<file path="config.mk">
export PLATFORM = ihp-sg13g2
export DESIGN_NAME = pixel_write_buffer
export DESIGN_NICKNAME = d
export VERILOG_FILES = /design/src/rtl/pixel_write_buffer.sv
export SDC_FILE = /design/constraint.sdc
export NUM_CORES = 1
export LEC_CHECK = 0
export ABC_CLOCK_PERIOD_IN_PS = 1700
export BUFFER_PORTS_ARGS = -buffer_cell sg13g2_buf_2
export CORE_MARGIN = 20
export CORE_UTILIZATION = 50
export CTS_BUF_LIST = sg13g2_buf_16
export CTS_CLUSTER_SIZE = 5
export DETAILED_ROUTE_END_ITERATION = 12
export HOLD_SLACK_MARGIN = 0.06
export MAX_ROUTING_LAYER = Metal4
export PLACE_DENSITY = 0.7
export RECOVER_POWER = 25
export SYNTH_ARGS = -nofsm -noshare
export SYNTH_HDL_FRONTEND = slang
export SYNTH_SLANG_ARGS = --single-unit
</file>
<file path="constraint.sdc">
create_clock -name clk -period 1.7 [get_ports clk]
set_clock_uncertainty 0.05 [all_clocks]
set_input_delay 0 -clock clk [delete_from_list [all_inputs] [get_ports clk]]
set_output_delay 0 -clock clk [all_outputs]
set_load 0.005 [all_outputs]
</file>
<file path="src/rtl/pixel_write_buffer.sv">
// Pixel write buffer: queues range-checked pixel writes in a small FIFO and
// streams them to a stallable framebuffer port, with a full-screen fill mode.
module pixel_write_buffer #(
    parameter int DEPTH    = 4,
    parameter int SCREEN_W = 160,
    parameter int SCREEN_H = 120
) (
    input  logic        clk,
    input  logic        reset,
    input  logic        plot,
    input  logic [7:0]  x,
    input  logic [6:0]  y,
    input  logic [2:0]  color,
    output logic        ready,
    input  logic        fillReq,
    input  logic [2:0]  fillColor,
    input  logic        memBusy,
    output logic [14:0] memAddr,
    output logic [2:0]  memData,
    output logic        memWren,
    output logic        fillDone,
    output logic [7:0]  dropCount
);
    localparam int PW        = $clog2(DEPTH);
    localparam int CW        = PW + 1;
    localparam int LAST_ADDR = SCREEN_W * SCREEN_H - 1;

    typedef enum logic {IDLE, FILL} state_t;

    state_t        state_q, state_d;
    logic [17:0]   fifo_mem [DEPTH];
    logic [PW-1:0] wr_ptr_q, rd_ptr_q;
    logic [CW-1:0] count_q, count_d;
    logic          mem_wren_q, mem_wren_d;
    logic [14:0]   mem_addr_q, mem_addr_d;
    logic [2:0]    mem_data_q, mem_data_d;
    logic          fill_done_q, fill_done_d;
    logic          fill_pending_q, fill_pending_d;
    logic [2:0]    fill_color_q, fill_color_d;
    logic [7:0]    drop_count_q;

    logic          fifo_full, fifo_empty, accept, in_range, push, drop;
    logic          out_free, pop, fill_start;
    logic [14:0]   pix_addr;
    logic [17:0]   fifo_head;

    assign fifo_full  = (count_q == CW'(DEPTH));
    assign fifo_empty = (count_q == '0);
    assign ready      = !fifo_full && (state_q == IDLE) && !fill_pending_q && !reset;
    assign accept     = plot && ready;
    assign in_range   = (x < 8'(SCREEN_W)) && (y < 7'(SCREEN_H));
    assign push       = accept && in_range;
    assign drop       = accept && !in_range;

    // y*160 + x without a multiplier
    assign pix_addr   = ({8'd0, y} << 7) + ({8'd0, y} << 5) + {7'd0, x};
    assign fifo_head  = fifo_mem[rd_ptr_q];

    // The output register may take new data when it is empty or its write completes
    assign out_free   = !mem_wren_q || !memBusy;
    assign pop        = (state_q == IDLE) && out_free && !fifo_empty;
    assign fill_start = (state_q == IDLE) && fill_pending_q && fifo_empty && out_free;

    always_comb begin
        state_d        = state_q;
        mem_wren_d     = mem_wren_q;
        mem_addr_d     = mem_addr_q;
        mem_data_d     = mem_data_q;
        fill_done_d    = 1'b0;
        fill_pending_d = fill_pending_q;
        fill_color_d   = fill_color_q;
        case (state_q)
            IDLE: begin
                if (fillReq && !fill_pending_q) begin
                    fill_pending_d = 1'b1;
                    fill_color_d   = fillColor;
                end
                if (pop) begin
                    mem_wren_d = 1'b1;
                    mem_addr_d = fifo_head[17:3];
                    mem_data_d = fifo_head[2:0];
                end else if (fill_start) begin
                    state_d    = FILL;
                    mem_wren_d = 1'b1;
                    mem_addr_d = '0;
                    mem_data_d = fill_color_q;
                end else if (out_free) begin
                    mem_wren_d = 1'b0;
                end
            end
            FILL: begin
                if (!memBusy) begin
                    if (mem_addr_q == 15'(LAST_ADDR)) begin
                        state_d        = IDLE;
                        mem_wren_d     = 1'b0;
                        fill_done_d    = 1'b1;
                        fill_pending_d = 1'b0;
                    end else begin
                        mem_addr_d = mem_addr_q + 15'd1;
                    end
                end
            end
            default: state_d = IDLE;
        endcase
    end

    always_comb begin
        count_d = count_q;
        case ({push, pop})
            2'b10:   count_d = count_q + CW'(1);
            2'b01:   count_d = count_q - CW'(1);
            default: count_d = count_q;
        endcase
    end

    // Storage is left unreset; validity is tracked by the pointers and count
    always_ff @(posedge clk) begin
        if (push) begin
            fifo_mem[wr_ptr_q] <= {pix_addr, color};
        end
    end

    always_ff @(posedge clk) begin
        if (reset) begin
            state_q        <= IDLE;
            wr_ptr_q       <= '0;
            rd_ptr_q       <= '0;
            count_q        <= '0;
            mem_wren_q     <= 1'b0;
            mem_addr_q     <= '0;
            mem_data_q     <= '0;
            fill_done_q    <= 1'b0;
            fill_pending_q <= 1'b0;
            fill_color_q   <= '0;
            drop_count_q   <= '0;
        end else begin
            state_q        <= state_d;
            count_q        <= count_d;
            mem_wren_q     <= mem_wren_d;
            mem_addr_q     <= mem_addr_d;
            mem_data_q     <= mem_data_d;
            fill_done_q    <= fill_done_d;
            fill_pending_q <= fill_pending_d;
            fill_color_q   <= fill_color_d;
            if (push) begin
                wr_ptr_q <= wr_ptr_q + 1'b1;
            end
            if (pop) begin
                rd_ptr_q <= rd_ptr_q + 1'b1;
            end
            if (drop && (drop_count_q != 8'hFF)) begin
                drop_count_q <= drop_count_q + 8'd1;
            end
        end
    end

    assign memWren   = mem_wren_q;
    assign memAddr   = mem_addr_q;
    assign memData   = mem_data_q;
    assign fillDone  = fill_done_q;
    assign dropCount = drop_count_q;

endmodule

</file>
* Yosys cells after proc, flatten, opt, wreduce, memory -nomap -nowiden
Memories as Yosys holds them, arrays and structs flattened. A register that Yosys moved wholly into a read port is not among the register bits.
Index checks and enable logic that the tools add are counted.
** Word-level totals
- Output and inout bits :: 29
- Logic and storage cells :: 91
- RAM bits :: 72
- Bits of input ports :: 26
- Register bits after elaboration :: 40
- Memories kept :: 1
** Memories
- fifo_mem :: depth 4, width 18, rd ports 1, clocked after memory_dff 1, write ports 1, RTL line 31 : logic [17:0] fifo_mem [DEPTH];
** Cells by class
- Multiplexer cells :: 26
- Eq/ne operators :: 11
- Reductions and logical operators :: 31
- Bitwise operators :: 1
- $add $sub $neg :: 8
- Order comparisons :: 2
** Operators by type and width (count)
- $mux W15 :: 4
- $pmux W15 S2 :: 1
- $add A14 B12 Y15 :: 1
- $add A15 B1 Y15 const B :: 1
- $add A15 B8 Y15 :: 1
- $eq A15 B15 Y1 const B :: 1
- $logic_and A1 B1 Y1 :: 14
- $mux W1 :: 13
- $reduce_and A3 Y1 :: 3
- $add A8 B1 Y8 const B :: 1
- $lt A8 B8 Y1 const B :: 1
- $ne A8 B8 Y1 const B :: 1
- $logic_not A1 Y1 :: 7
- $lt A7 B7 Y1 const B :: 1
- $mux W3 :: 2
- $pmux W1 S2 :: 3
- $pmux W3 S2 :: 1
- $add A2 B1 Y2 const B :: 2
- $mux W2 :: 2
- $ne A2 B1 Y1 const B :: 2
- $ne A2 B2 Y1 const B :: 2
- $ne A4 B4 Y1 const B :: 1
- $reduce_and A2 Y1 :: 2
- $reduce_bool A2 Y1 :: 2
- other kinds (10) :: 10

* Longest topological paths before layout
Gate-level depths: netlist (run 1).
- Depth after elaboration :: 9
- Mapped depth :: 9
- Gate-level depth less buffers :: 6

* Worst setup path before layout (run 1)
No wires, ideal clock.
- Path type :: reg-to-reg
- From :: reg (tool-made name)
- To :: reg mem_addr_q[7], in the netlist memAddr[7]
- Slack :: 439 ps
- Library setup time :: 126 ps
- Data arrival time :: 1085 ps
- Cell stages (with the launch flop) :: 7
- Data required time :: 1524 ps
- Period minus slack after synthesis :: 1261 ps
- Buffers on the path :: 2
- Cell sequence :: dfrbpq_1 buf_2 buf_2 mux4_1 and2_1 o21ai_1 a21oi_1
** RTL lines
- to (signal assigned) :: RTL line 140 : mem_addr_q <= mem_addr_d;
- to (decl) :: RTL line 35 : logic [14:0] mem_addr_q, mem_addr_d;

* Worst setup path after layout (run 1)
- From :: in reset
- To :: mem fifo_mem[0][14]
** Between the ends
- Cells in the longest elaborated chain, start to end :: 6
** RTL lines
- from (decl) :: RTL line 9 : input logic reset,
- $logic_not A1 Y1 :: RTL line 49 : assign ready = !fifo_full && (state_q == IDLE) && !fill_pending_q && !reset;
- $logic_and A1 B1 Y1 :: RTL line 49
- $logic_and A1 B1 Y1 :: RTL line 50 : assign accept = plot && ready;
- $logic_and A1 B1 Y1 :: RTL line 52 : assign push = accept && in_range;
- $mux W1 :: RTL line 118 : if (push) begin
- $mux W1 (not written as such) :: RTL line 119 : fifo_mem[wr_ptr_q] <= {pix_addr, color};
- to (decl) :: RTL line 31
Every way passes these cells.

==> out/metrics.csv, run 1 <==
metric,value,unit
Die Span X,192,um
r2r worst-path depth,7,
fin crit share,93.1,%
port bufs,54,
clock net sink count,114,
largest net degree at the start of global routing,17,
RSZ-0062 raised after global routing,no,
routed vias/inst,6.06,
Root Driver,buf_16,
first-pass GRT wire length,35200,um
Power Dens Cells,806,nW/um^2
fin util,67.6,%
Post-Synthesis Cells,608,
Post-Place Cell Area,12500,sq um
final hold violations,0,
routed via count,5227,
Synth-to-Final Area Change,30.8,%
cell-internal power,9.62,mW
"Reg clk slew, reported paths",20,ps
CTS tree,done,
setup tns final,0,ps
Required @ worst endpoint,1810,ps
max incr delay on CP,360,ps
sequential share of the synthesized area,48.3,%
hold crit path type,primary input to register,
Final ANT Viol Nets,0,
unique cell type count in the Yosys netlist,36,
fmax,0.632,GHz
Hold Startpoint,y[5],
WP buf/inv,2,
DRC viols,0,
fin cells,863,
n_diodes,0,
Tap Count,0,
Setup Viol. Count Final,0,
Post-CTS Resized,0,
Iter 0 DRT Violations,359,
WL final,22400,um
Worst Path Arrival,1690,ps
sw frac,21.0,%
Leak,581,nW
Peak supply drop,0.0119,V
Tmin final,1580,ps
worst skew pair latency,290,ps
Post-DP HPWL,16200,um
vias in the first global route,5335,
Crit path max-delay family,simple AND/OR/NAND/NOR gates,
crit path max fanout,8,
Comb pwr share,15.8,%
Post-synth top flop,dfrbpq_1,
crit end category,register,
Final Cell Area,15100,sq um
Die H,192,um
Psw,2.56,mW
Clock Tree Buf Depth,3,
"most used cell, CP",nand4_1,
Site Rows,39,
Seq cells post-synth,114,
core area,22400,sq um
# IOs,55,
nets,877,
"commonest cells after routing, fill and taps aside","dfrbpq_1 (114), tiehi (114), buf_1 (75)",
drt wl/cell,26.0,um
syn_area_per_cell,19.0,sq um
Mapped Area,11600,sq um
die area,36900,sq um
Placed Instances,780,
GP Congestion,0.647,
r2r setup slk,120,ps
CP Class,primary input to register,
Least-Margin Pin Slew,324,ps
Worst Hold Depth,5,
Worst Hold End,fifo_mem[2][13]$_DFFE_PP_,
critical path depth,8,
max-fanout violation count,1,
reg2reg start,state_q$_SDFF_PP0_,
GRT Resource Usage Total,11.5,%
initial antenna violation count,0,
Congestion Overflow GR,0,
Startpoint Class,primary input,
drt pass-1 iters,5,
final setup margin,118,ps
"Slew Viols, Final",0,
Yosys warning total,1,
H-tree depth,5,
violated checks,max-fanout violations,
Clock power frac,45.2,%
Worst R2R End,fill_color_q[2]$_SDFFE_PP0P_,
Max-slew headroom,87.1,%
cells along the critical path,dlygate4sd3_1 > buf_2 > or3_1 > a21oi_1 > nand2_1 > nor2b_2 > nand4_1 > nand4_1,
status,finished with violations,
"slowest stage cell, crit path",dlygate4sd3_1,
MaxCap Viol Count,0,
share of cells above drive strength 1,10.9,%
CTS buffer count,49,
sequential share of power,39.0,%
initial core utilization,51.7,%
Setup WS pre-CTS,90.4,ps
[stage by stage]
step	hold WS, ps	power (mW)
after floorplan	55.8	6.13
after global placement	124	6.60
after detailed placement	133	6.67
after CTS	147	12.3
after global routing	195	12.6
final	173	12.2
[cells in the mapped netlist (11+ instances only)]
master	number	share of area, %
nand3_1	21	1.6
a22oi_1	17	1.6
and2_1	14	1.1
dfrbpq_1	114	48
xnor2_1	22	2.8
buf_8	16	3.3
buf_2	13	1.0
nor2_1	45	2.8
nand2_1	45	2.8
inv_1	19	0.90
a21oi_1	36	2.8
buf_1	11	0.69
o21ai_1	54	4.2
nand4_1	15	1.4
mux2_1	54	8.5
mux4_1	18	5.9
nor3_1	15	1.2
buf_4	12	1.5
[power groups by stage]
stage                     logic (mW)  registers [mW]  clock network [mW]
after floorplan                 1.49            4.64                   0
after global placement          1.86            4.74                   0
after detailed placement        1.90            4.77                   0
after CTS                       1.97            4.76                5.54
after global routing            2.10            4.80                5.68
final                           1.93            4.75                5.50
[flip-flops by register name, indices dropped and copies added, names as in the netlist, named ones only]
name	count
memAddr	15
rd_ptr_q	2
wr_ptr_q	2
memData	3
count_q	3
fill_pending_q	1
fifo_mem	72
state_q	1
dropCount	8
memWren	1
fillDone	1
fill_color_q	3
[what timing repair did]
action,CTS,global route
setup buffers,0,1
endpoints found under the hold margin,68,0
hold buffers,19,0
endpoints found under the setup margin,0,1
[worst reg2reg max path, stage by stage (launching register included)]
cell           delay, ps
dfrbpq_1             190
buf_1                150
inv_1                180
nand2_1              190
nor2_1               150
nand2_1               80
dlygate4sd3_1        390
a21oi_1               70
[final cells by class]
class,count,area (sq um)
flip-flops and latches,114,5580
multi-input cells,421,5050
inverters,19,103
tie cells,114,827
fillers,1005,7250
clock buffers,49,2220
clock inverters,14,76.2
repair buffers,132,1240
[worst max-delay path by stage]
stage / startpoint / end / slack [ps]
floorplan: register / memAddr[7]$_SDFFE_PP0P_ / 440
global placement: memAddr[2]$_SDFFE_PP0P_ / memAddr[13]$_SDFFE_PP0P_ / 120
detailed placement: memAddr[1]$_SDFFE_PP0P_ / memAddr[13]$_SDFFE_PP0P_ / 90
CTS: memAddr[1]$_SDFFE_PP0P_ / memAddr[13]$_SDFFE_PP0P_ / 80
global route: state_q$_SDFF_PP0_ / fifo_mem[0][14]$_DFFE_PP_ / 20
finish: reset / fifo_mem[0][14]$_DFFE_PP_ / 120
[per-layer routing]
layer	track usage, %	wire [um]	vias up
Metal1	-	-	2657
Metal2	21.0	11900	2436
Metal5	-	0	-
Metal3	12.8	9870	134
Metal4	0.244	644	0
[cell families (layout without fill, tap and decap cells)]
group | after synthesis | count (layout) | synth area share, %
muxes | 72 | 72 | 14.4
buffers and inverters | 72 | 214 | 7.77
xor gates and xnor gates | 29 | 29 | 3.64
and+or+nand+nor | 201 | 201 | 15.6
other | 1 | 114 | 0.0628
AOI/OAI and AO/OA | 119 | 119 | 10.1
DFF | 114 | 114 | 48.3
No activity file was read; power rests on OpenSTA's default activity.
==> run 2, diff against run 1 <==
CELL_PAD_IN_SITES_DETAIL_PLACEMENT = 0   (was not set)
CELL_PAD_IN_SITES_GLOBAL_PLACEMENT = 1   (was not set)
CTS_BUF_LIST = sg13g2_buf_4   (was sg13g2_buf_16)
PLACE_DENSITY = not set   (was 0.7)
PLACE_DENSITY_LB_ADDON = 0.1   (was not set)
==> out/metrics.csv, run 2 (synthesized netlist as in run 1, its figures left out) <==
metric,value,unit,change
status,finished with violations,,
violated checks,max-fanout violations,,
"Slew Viols, Final",0,,unchanged
clock net sink count,114,,unchanged
GRT Resource Usage Total,11.0,%,-0.45 points
hold crit path type,primary input to register,,
max incr delay on CP,220,ps,-140 ps
"most used cell, CP",nand4_1,,
fin crit share,92.0,%,-1.0 points
fmax,0.639,GHz,+1.1%
number of flip-flops in the largest register,72,,unchanged
Worst Hold Depth,5,,unchanged
WL final,21300,um,-4.9%
WP buf/inv,1,,-1
Final Cell Area,13700,sq um,-9.4%
H-tree depth,5,,unchanged
drt wl/cell,24.6,um,-5.2%
Hold Startpoint,y[3],,
max-fanout violation count,1,,unchanged
r2r worst-path depth,7,,unchanged
Setup Viol. Count Final,0,,unchanged
Die Span X,192,um,unchanged
Peak supply drop,0.0105,V,-12%
crit end category,register,,
FF/Latch Area,5580,sq um,unchanged
Leak,615,nW,+5.8%
Iter 0 DRT Violations,287,,-20%
Die H,192,um,unchanged
Metal3 routed WL,9530,um,-3.4%
Worst R2R End,fifo_mem[3][14]$_DFFE_PP_,,
first-pass GRT wire length,34000,um,-3.3%
final setup margin,136,ps,+17.5 ps
die area,36900,sq um,unchanged
Hold WS,124,ps,-48.5 ps
Congestion Overflow GR,0,,unchanged
Required @ worst endpoint,1910,ps,+100 ps
initial antenna violation count,0,,unchanged
Site Rows,39,,unchanged
Multi-input gate area,5050,sq um,unchanged
# IOs,55,,unchanged
Crit path max-delay family,simple AND/OR/NAND/NOR gates,,
fin util,61.2,%,-6.4 points
routed length on Metal2,11600,um,-2.9%
Root Driver,buf_4,,
CTS tree,done,,
GP Congestion,0.623,,-3.7%
routed via count,5001,,-4.3%
MaxCap Viol Count,0,,unchanged
routed vias/inst,5.77,,-4.7%
Overall Power,8.44,mW,-31%
crit path max fanout,8,,unchanged
core area,22400,sq um,unchanged
r2r setup slk,140,ps,+20 ps
fin cells,866,,+0.35%
Power Dens Cells,617,nW/um^2,-23%
share of cells above drive strength 1,11.2,%,+0.31 points
Post-Place Cell Area,12600,sq um,about the same
"Reg clk slew, reported paths",40,ps,+20 ps
worst skew pair latency,380,ps,+90 ps
Placed Instances,778,,-0.26%
Clock Tree Buf Depth,3,,unchanged
nets,880,,+0.34%
final hold violations,0,,unchanged
Metal4 wire len,227,um,-65%
reg2reg start,state_q$_SDFF_PP0_,,
n_diodes,0,,unchanged
drt pass-1 iters,4,,-1
initial core utilization,51.7,%,unchanged
Startpoint Class,register,,
fillers,1152,,+15%
Synth-to-Final Area Change,18.5,%,
cells along the critical path,or3_1 > a21oi_1 > buf_1 > nand2_2 > nor2b_2 > nand4_1 > nand4_1,,
Post-DP HPWL,15900,um,-1.3%
Tap Count,0,,unchanged
Max-slew headroom,84.2,%,-2.9 points
CTS buffer count,49,,unchanged
Setup WS pre-CTS,145,ps,+54.4 ps
largest net degree at the start of global routing,17,,unchanged
setup tns final,0,ps,unchanged
Worst Path Arrival,1770,ps,+80 ps
Tmin final,1560,ps,-17.5 ps
Post-CTS Resized,0,,unchanged
"commonest cells after routing, fill and taps aside","dfrbpq_1 (114), tiehi (114), buf_1 (70)",,
DRC viols,0,,unchanged
Least-Margin Pin Slew,397,ps,+72.3 ps
Final ANT Viol Nets,0,,unchanged
Worst Hold End,fifo_mem[3][11]$_DFFE_PP_,,
RSZ-0062 raised after global routing,no,,
vias in the first global route,5362,,+0.51%
"slowest stage cell, crit path",buf_1,,
Largest Register,fifo_mem,,
port bufs,54,,unchanged
CP Class,register to register,,
run 2: cell count changes in the layout (fill, tap and decap cells not counted), sizes merged:
| cell | before | now |
|---|---|---|
| dlygate4sd3 | 19 | 24 |
| buf | 162 | 160 |
run 2: per-layer routing:
layer | vias to the layer above | share of wire (%) | global-route usage, %
Metal4 | 0 | 1.1 | 0
Metal1 | 2651 | - | -
Metal2 | 2302 | 54 | 19.8
Metal5 | - | 0 | -
Metal3 | 48 | 45 | 12.8
run 2: worst max-delay path by stage:
stage                                  startpoint                         to  slack (ps)  cells after the start
after floorplan                          register    memAddr[7]$_SDFFE_PP0P_         440                      6
after global placement    memAddr[1]$_SDFFE_PP0P_    memAddr[7]$_SDFFE_PP0P_         230                      7
after detailed placement  memAddr[2]$_SDFFE_PP0P_    memAddr[5]$_SDFFE_PP0P_         140                      7
after CTS                 memAddr[2]$_SDFFE_PP0P_    memAddr[8]$_SDFFE_PP0P_         110                      7
after global routing           state_q$_SDFF_PP0_  fifo_mem[3][14]$_DFFE_PP_          30                      7
final                          state_q$_SDFF_PP0_  fifo_mem[3][14]$_DFFE_PP_         140                      7
run 2: power by group:
group / internal [mW] / switching (mW)
clock: 1.07 / 0.774
sequential: 4.43 / 0.304
combinational: 0.956 / 0.903
run 2: repair_timing:
action	CTS	global route
endpoints found under the setup margin	0	6
hold buffers	24	0
endpoints found under the hold margin	68	0
setup buffers	0	1
run 2: tightest hold or removal path: cells and delay by family:
kind | cells | cell delay (ps)
xor+xnor | 3 | 340
buf+inv | 1 | 90
compound gates | 1 | 70
run 2: cell type report:
type,count,area share [%]
tie cells,114,6.05
flip-flops and latches,114,40.8
inverters,19,0.756
repair buffers,135,9.70
clock buffers,49,5.20
multi-input cells,421,36.9
clock inverters,14,0.557
==> run 3, diff against run 2 <==
CORE_MARGIN = not set   (was 20)
==> out/metrics.csv, run 3 (synthesized netlist as in run 1, its figures left out) <==
metric,value,unit,change
GP Congestion,0.598,,-4.1%
status,finished with violations,,
fin util,61.4,%,+0.22 points
Worst Path Arrival,1830,ps,+60 ps
Metal3 routed WL,9740,um,+2.2%
H-tree depth,5,,unchanged
Tmin final,1610,ps,+44.5 ps
initial core utilization,51.7,%,unchanged
CTS tree,done,,
max incr delay on CP,390,ps,+170 ps
Peak supply drop,0.00732,V,-30%
Congestion Overflow GR,0,,unchanged
drt pass-1 iters,4,,unchanged
clock net sink count,114,,unchanged
CP Class,register to register,,
Setup WS pre-CTS,131,ps,-14.1 ps
Post-DP HPWL,16100,um,+1.2%
CTS buffer count,49,,unchanged
RSZ-0062 raised after global routing,no,,
Required @ worst endpoint,1920,ps,about the same
Die H,187,um,-2.6%
crit path max fanout,7,,-1
DRC viols,0,,unchanged
Site Rows,39,,unchanged
Synth-to-Final Area Change,18.9,%,
violated checks,max-fanout violations,,
reg2reg start,state_q$_SDFF_PP0_,,
final hold violations,0,,unchanged
drt wl/cell,24.9,um,+1.1%
WL final,21700,um,+1.6%
routed vias/inst,5.83,,+0.98%
Overall Power,8.42,mW,-0.27%
Least-Margin Pin Slew,386,ps,-11.0 ps
port bufs,54,,unchanged
fillers,1175,,+2.0%
"commonest cells after routing, fill and taps aside","dfrbpq_1 (114), tiehi (114), buf_1 (78)",,
Crit path max-delay family,buffers and inverters,,
n_diodes,0,,unchanged
setup tns final,0,ps,unchanged
Power Dens Cells,613,nW/um^2,-0.63%
"most used cell, CP",dlygate4sd3_1,,
Setup Viol. Count Final,0,,unchanged
"Reg clk slew, reported paths",40,ps,about the same
die area,35000,sq um,-5.1%
# IOs,55,,unchanged
MaxCap Viol Count,0,,unchanged
Worst Setup SP,state_q$_SDFF_PP0_,,
Startpoint Class,register,,
max-fanout violation count,1,,unchanged
Final ANT Viol Nets,0,,unchanged
routed length on Metal2,11400,um,-1.7%
Metal4 wire len,569,um,+150%
Max-slew headroom,84.6,%,+0.44 points
Hold WS,77.1,ps,-47.1 ps
largest net degree at the start of global routing,17,,unchanged
fin crit share,94.6,%,+2.6 points
Die Span X,187,um,-2.6%
worst skew pair latency,390,ps,about the same
WP buf/inv,3,,+2
Leak,604,nW,-1.8%
share of cells above drive strength 1,11.3,%,+0.051 points
initial antenna violation count,0,,unchanged
Hold Startpoint,y[2],,
routed via count,5079,,+1.6%
first-pass GRT wire length,34700,um,+2.1%
fmax,0.622,GHz,-2.8%
GRT Resource Usage Total,11.9,%,+0.90 points
core area,22400,sq um,unchanged
Iter 0 DRT Violations,327,,+14%
cells along the critical path,inv_1 > nand2_2 > nor2_2 > nand2_1 > dlygate4sd3_1 > a21oi_1 > dlygate4sd3_1,,
crit end category,register,,
hold crit path type,primary input to register,,
Tap Count,0,,unchanged
final setup margin,91.1,ps,-44.5 ps
Clock Tree Buf Depth,3,,unchanged
"slowest stage cell, crit path",dlygate4sd3_1,,
number of flip-flops in the largest register,72,,unchanged
"Slew Viols, Final",0,,unchanged
Largest Register,fifo_mem,,
nets,885,,+0.57%
Root Driver,buf_4,,
vias in the first global route,5376,,+0.26%
==> run 3: power breakdown <==
part | internal [mW] | switching [mW]
sequential | 4.43 | 0.272
combinational | 0.955 | 0.918
clock | 1.07 | 0.770
==> run 3: final timing paths <==
kind | endpoint | slack (ps) | depth (start not counted)
worst max-delay path | fill_color_q[0]$_SDFFE_PP0P_ | 90 | 7
worst min-delay path | fifo_mem[2][13]$_DFFE_PP_ | 80 | 5
worst max register to register | fill_color_q[0]$_SDFFE_PP0P_ | 90 | 7
worst min register to register | fifo_mem[2][8]$_DFFE_PP_ | 240 | 2
==> run 3: per-layer routing <==
metal   share of wire [%]  vias up  track usage, %
Metal5                  0        -               -
Metal4                2.6        0           0.141
Metal3                 45       96            13.7
Metal2                 52     2326            21.5
Metal1                  -     2657               -
==> run 3: worst min-delay path: stages <==
cell,delay [ps]
buf_2,100
nand2_1,60
xnor2_1,100
xnor2_1,140
o21ai_1,70
==> run 3: cell type report <==
type / count / area (sq um) / share of cell area [%]
sequential: 114 / 5580 / 40.7
multi-input combinational: 421 / 5070 / 36.9
tie: 114 / 827 / 6.02
clock buffer: 49 / 711 / 5.18
timing repair buffer: 140 / 1360 / 9.91
clock inverter: 14 / 76.2 / 0.555
inverter: 19 / 103 / 0.753
==> run 3: stage by stage <==
stage	cells	instance area [sq um]
final	871	13700
after CTS	866	13700
after global placement	779	12600
after global routing	871	13700
after floorplan	721	12400
after detailed placement	779	12600
==> run 3: repair_timing <==
| action | 4_1_cts | 5_1_grt |
|---|---|---|
| hold buffers | 24 | 0 |
| setup buffers | 0 | 5 |
| setup endpoints to repair | 0 | 16 |
| resized for setup | 0 | 2 |
| endpoints found under the hold margin | 93 | 0 |
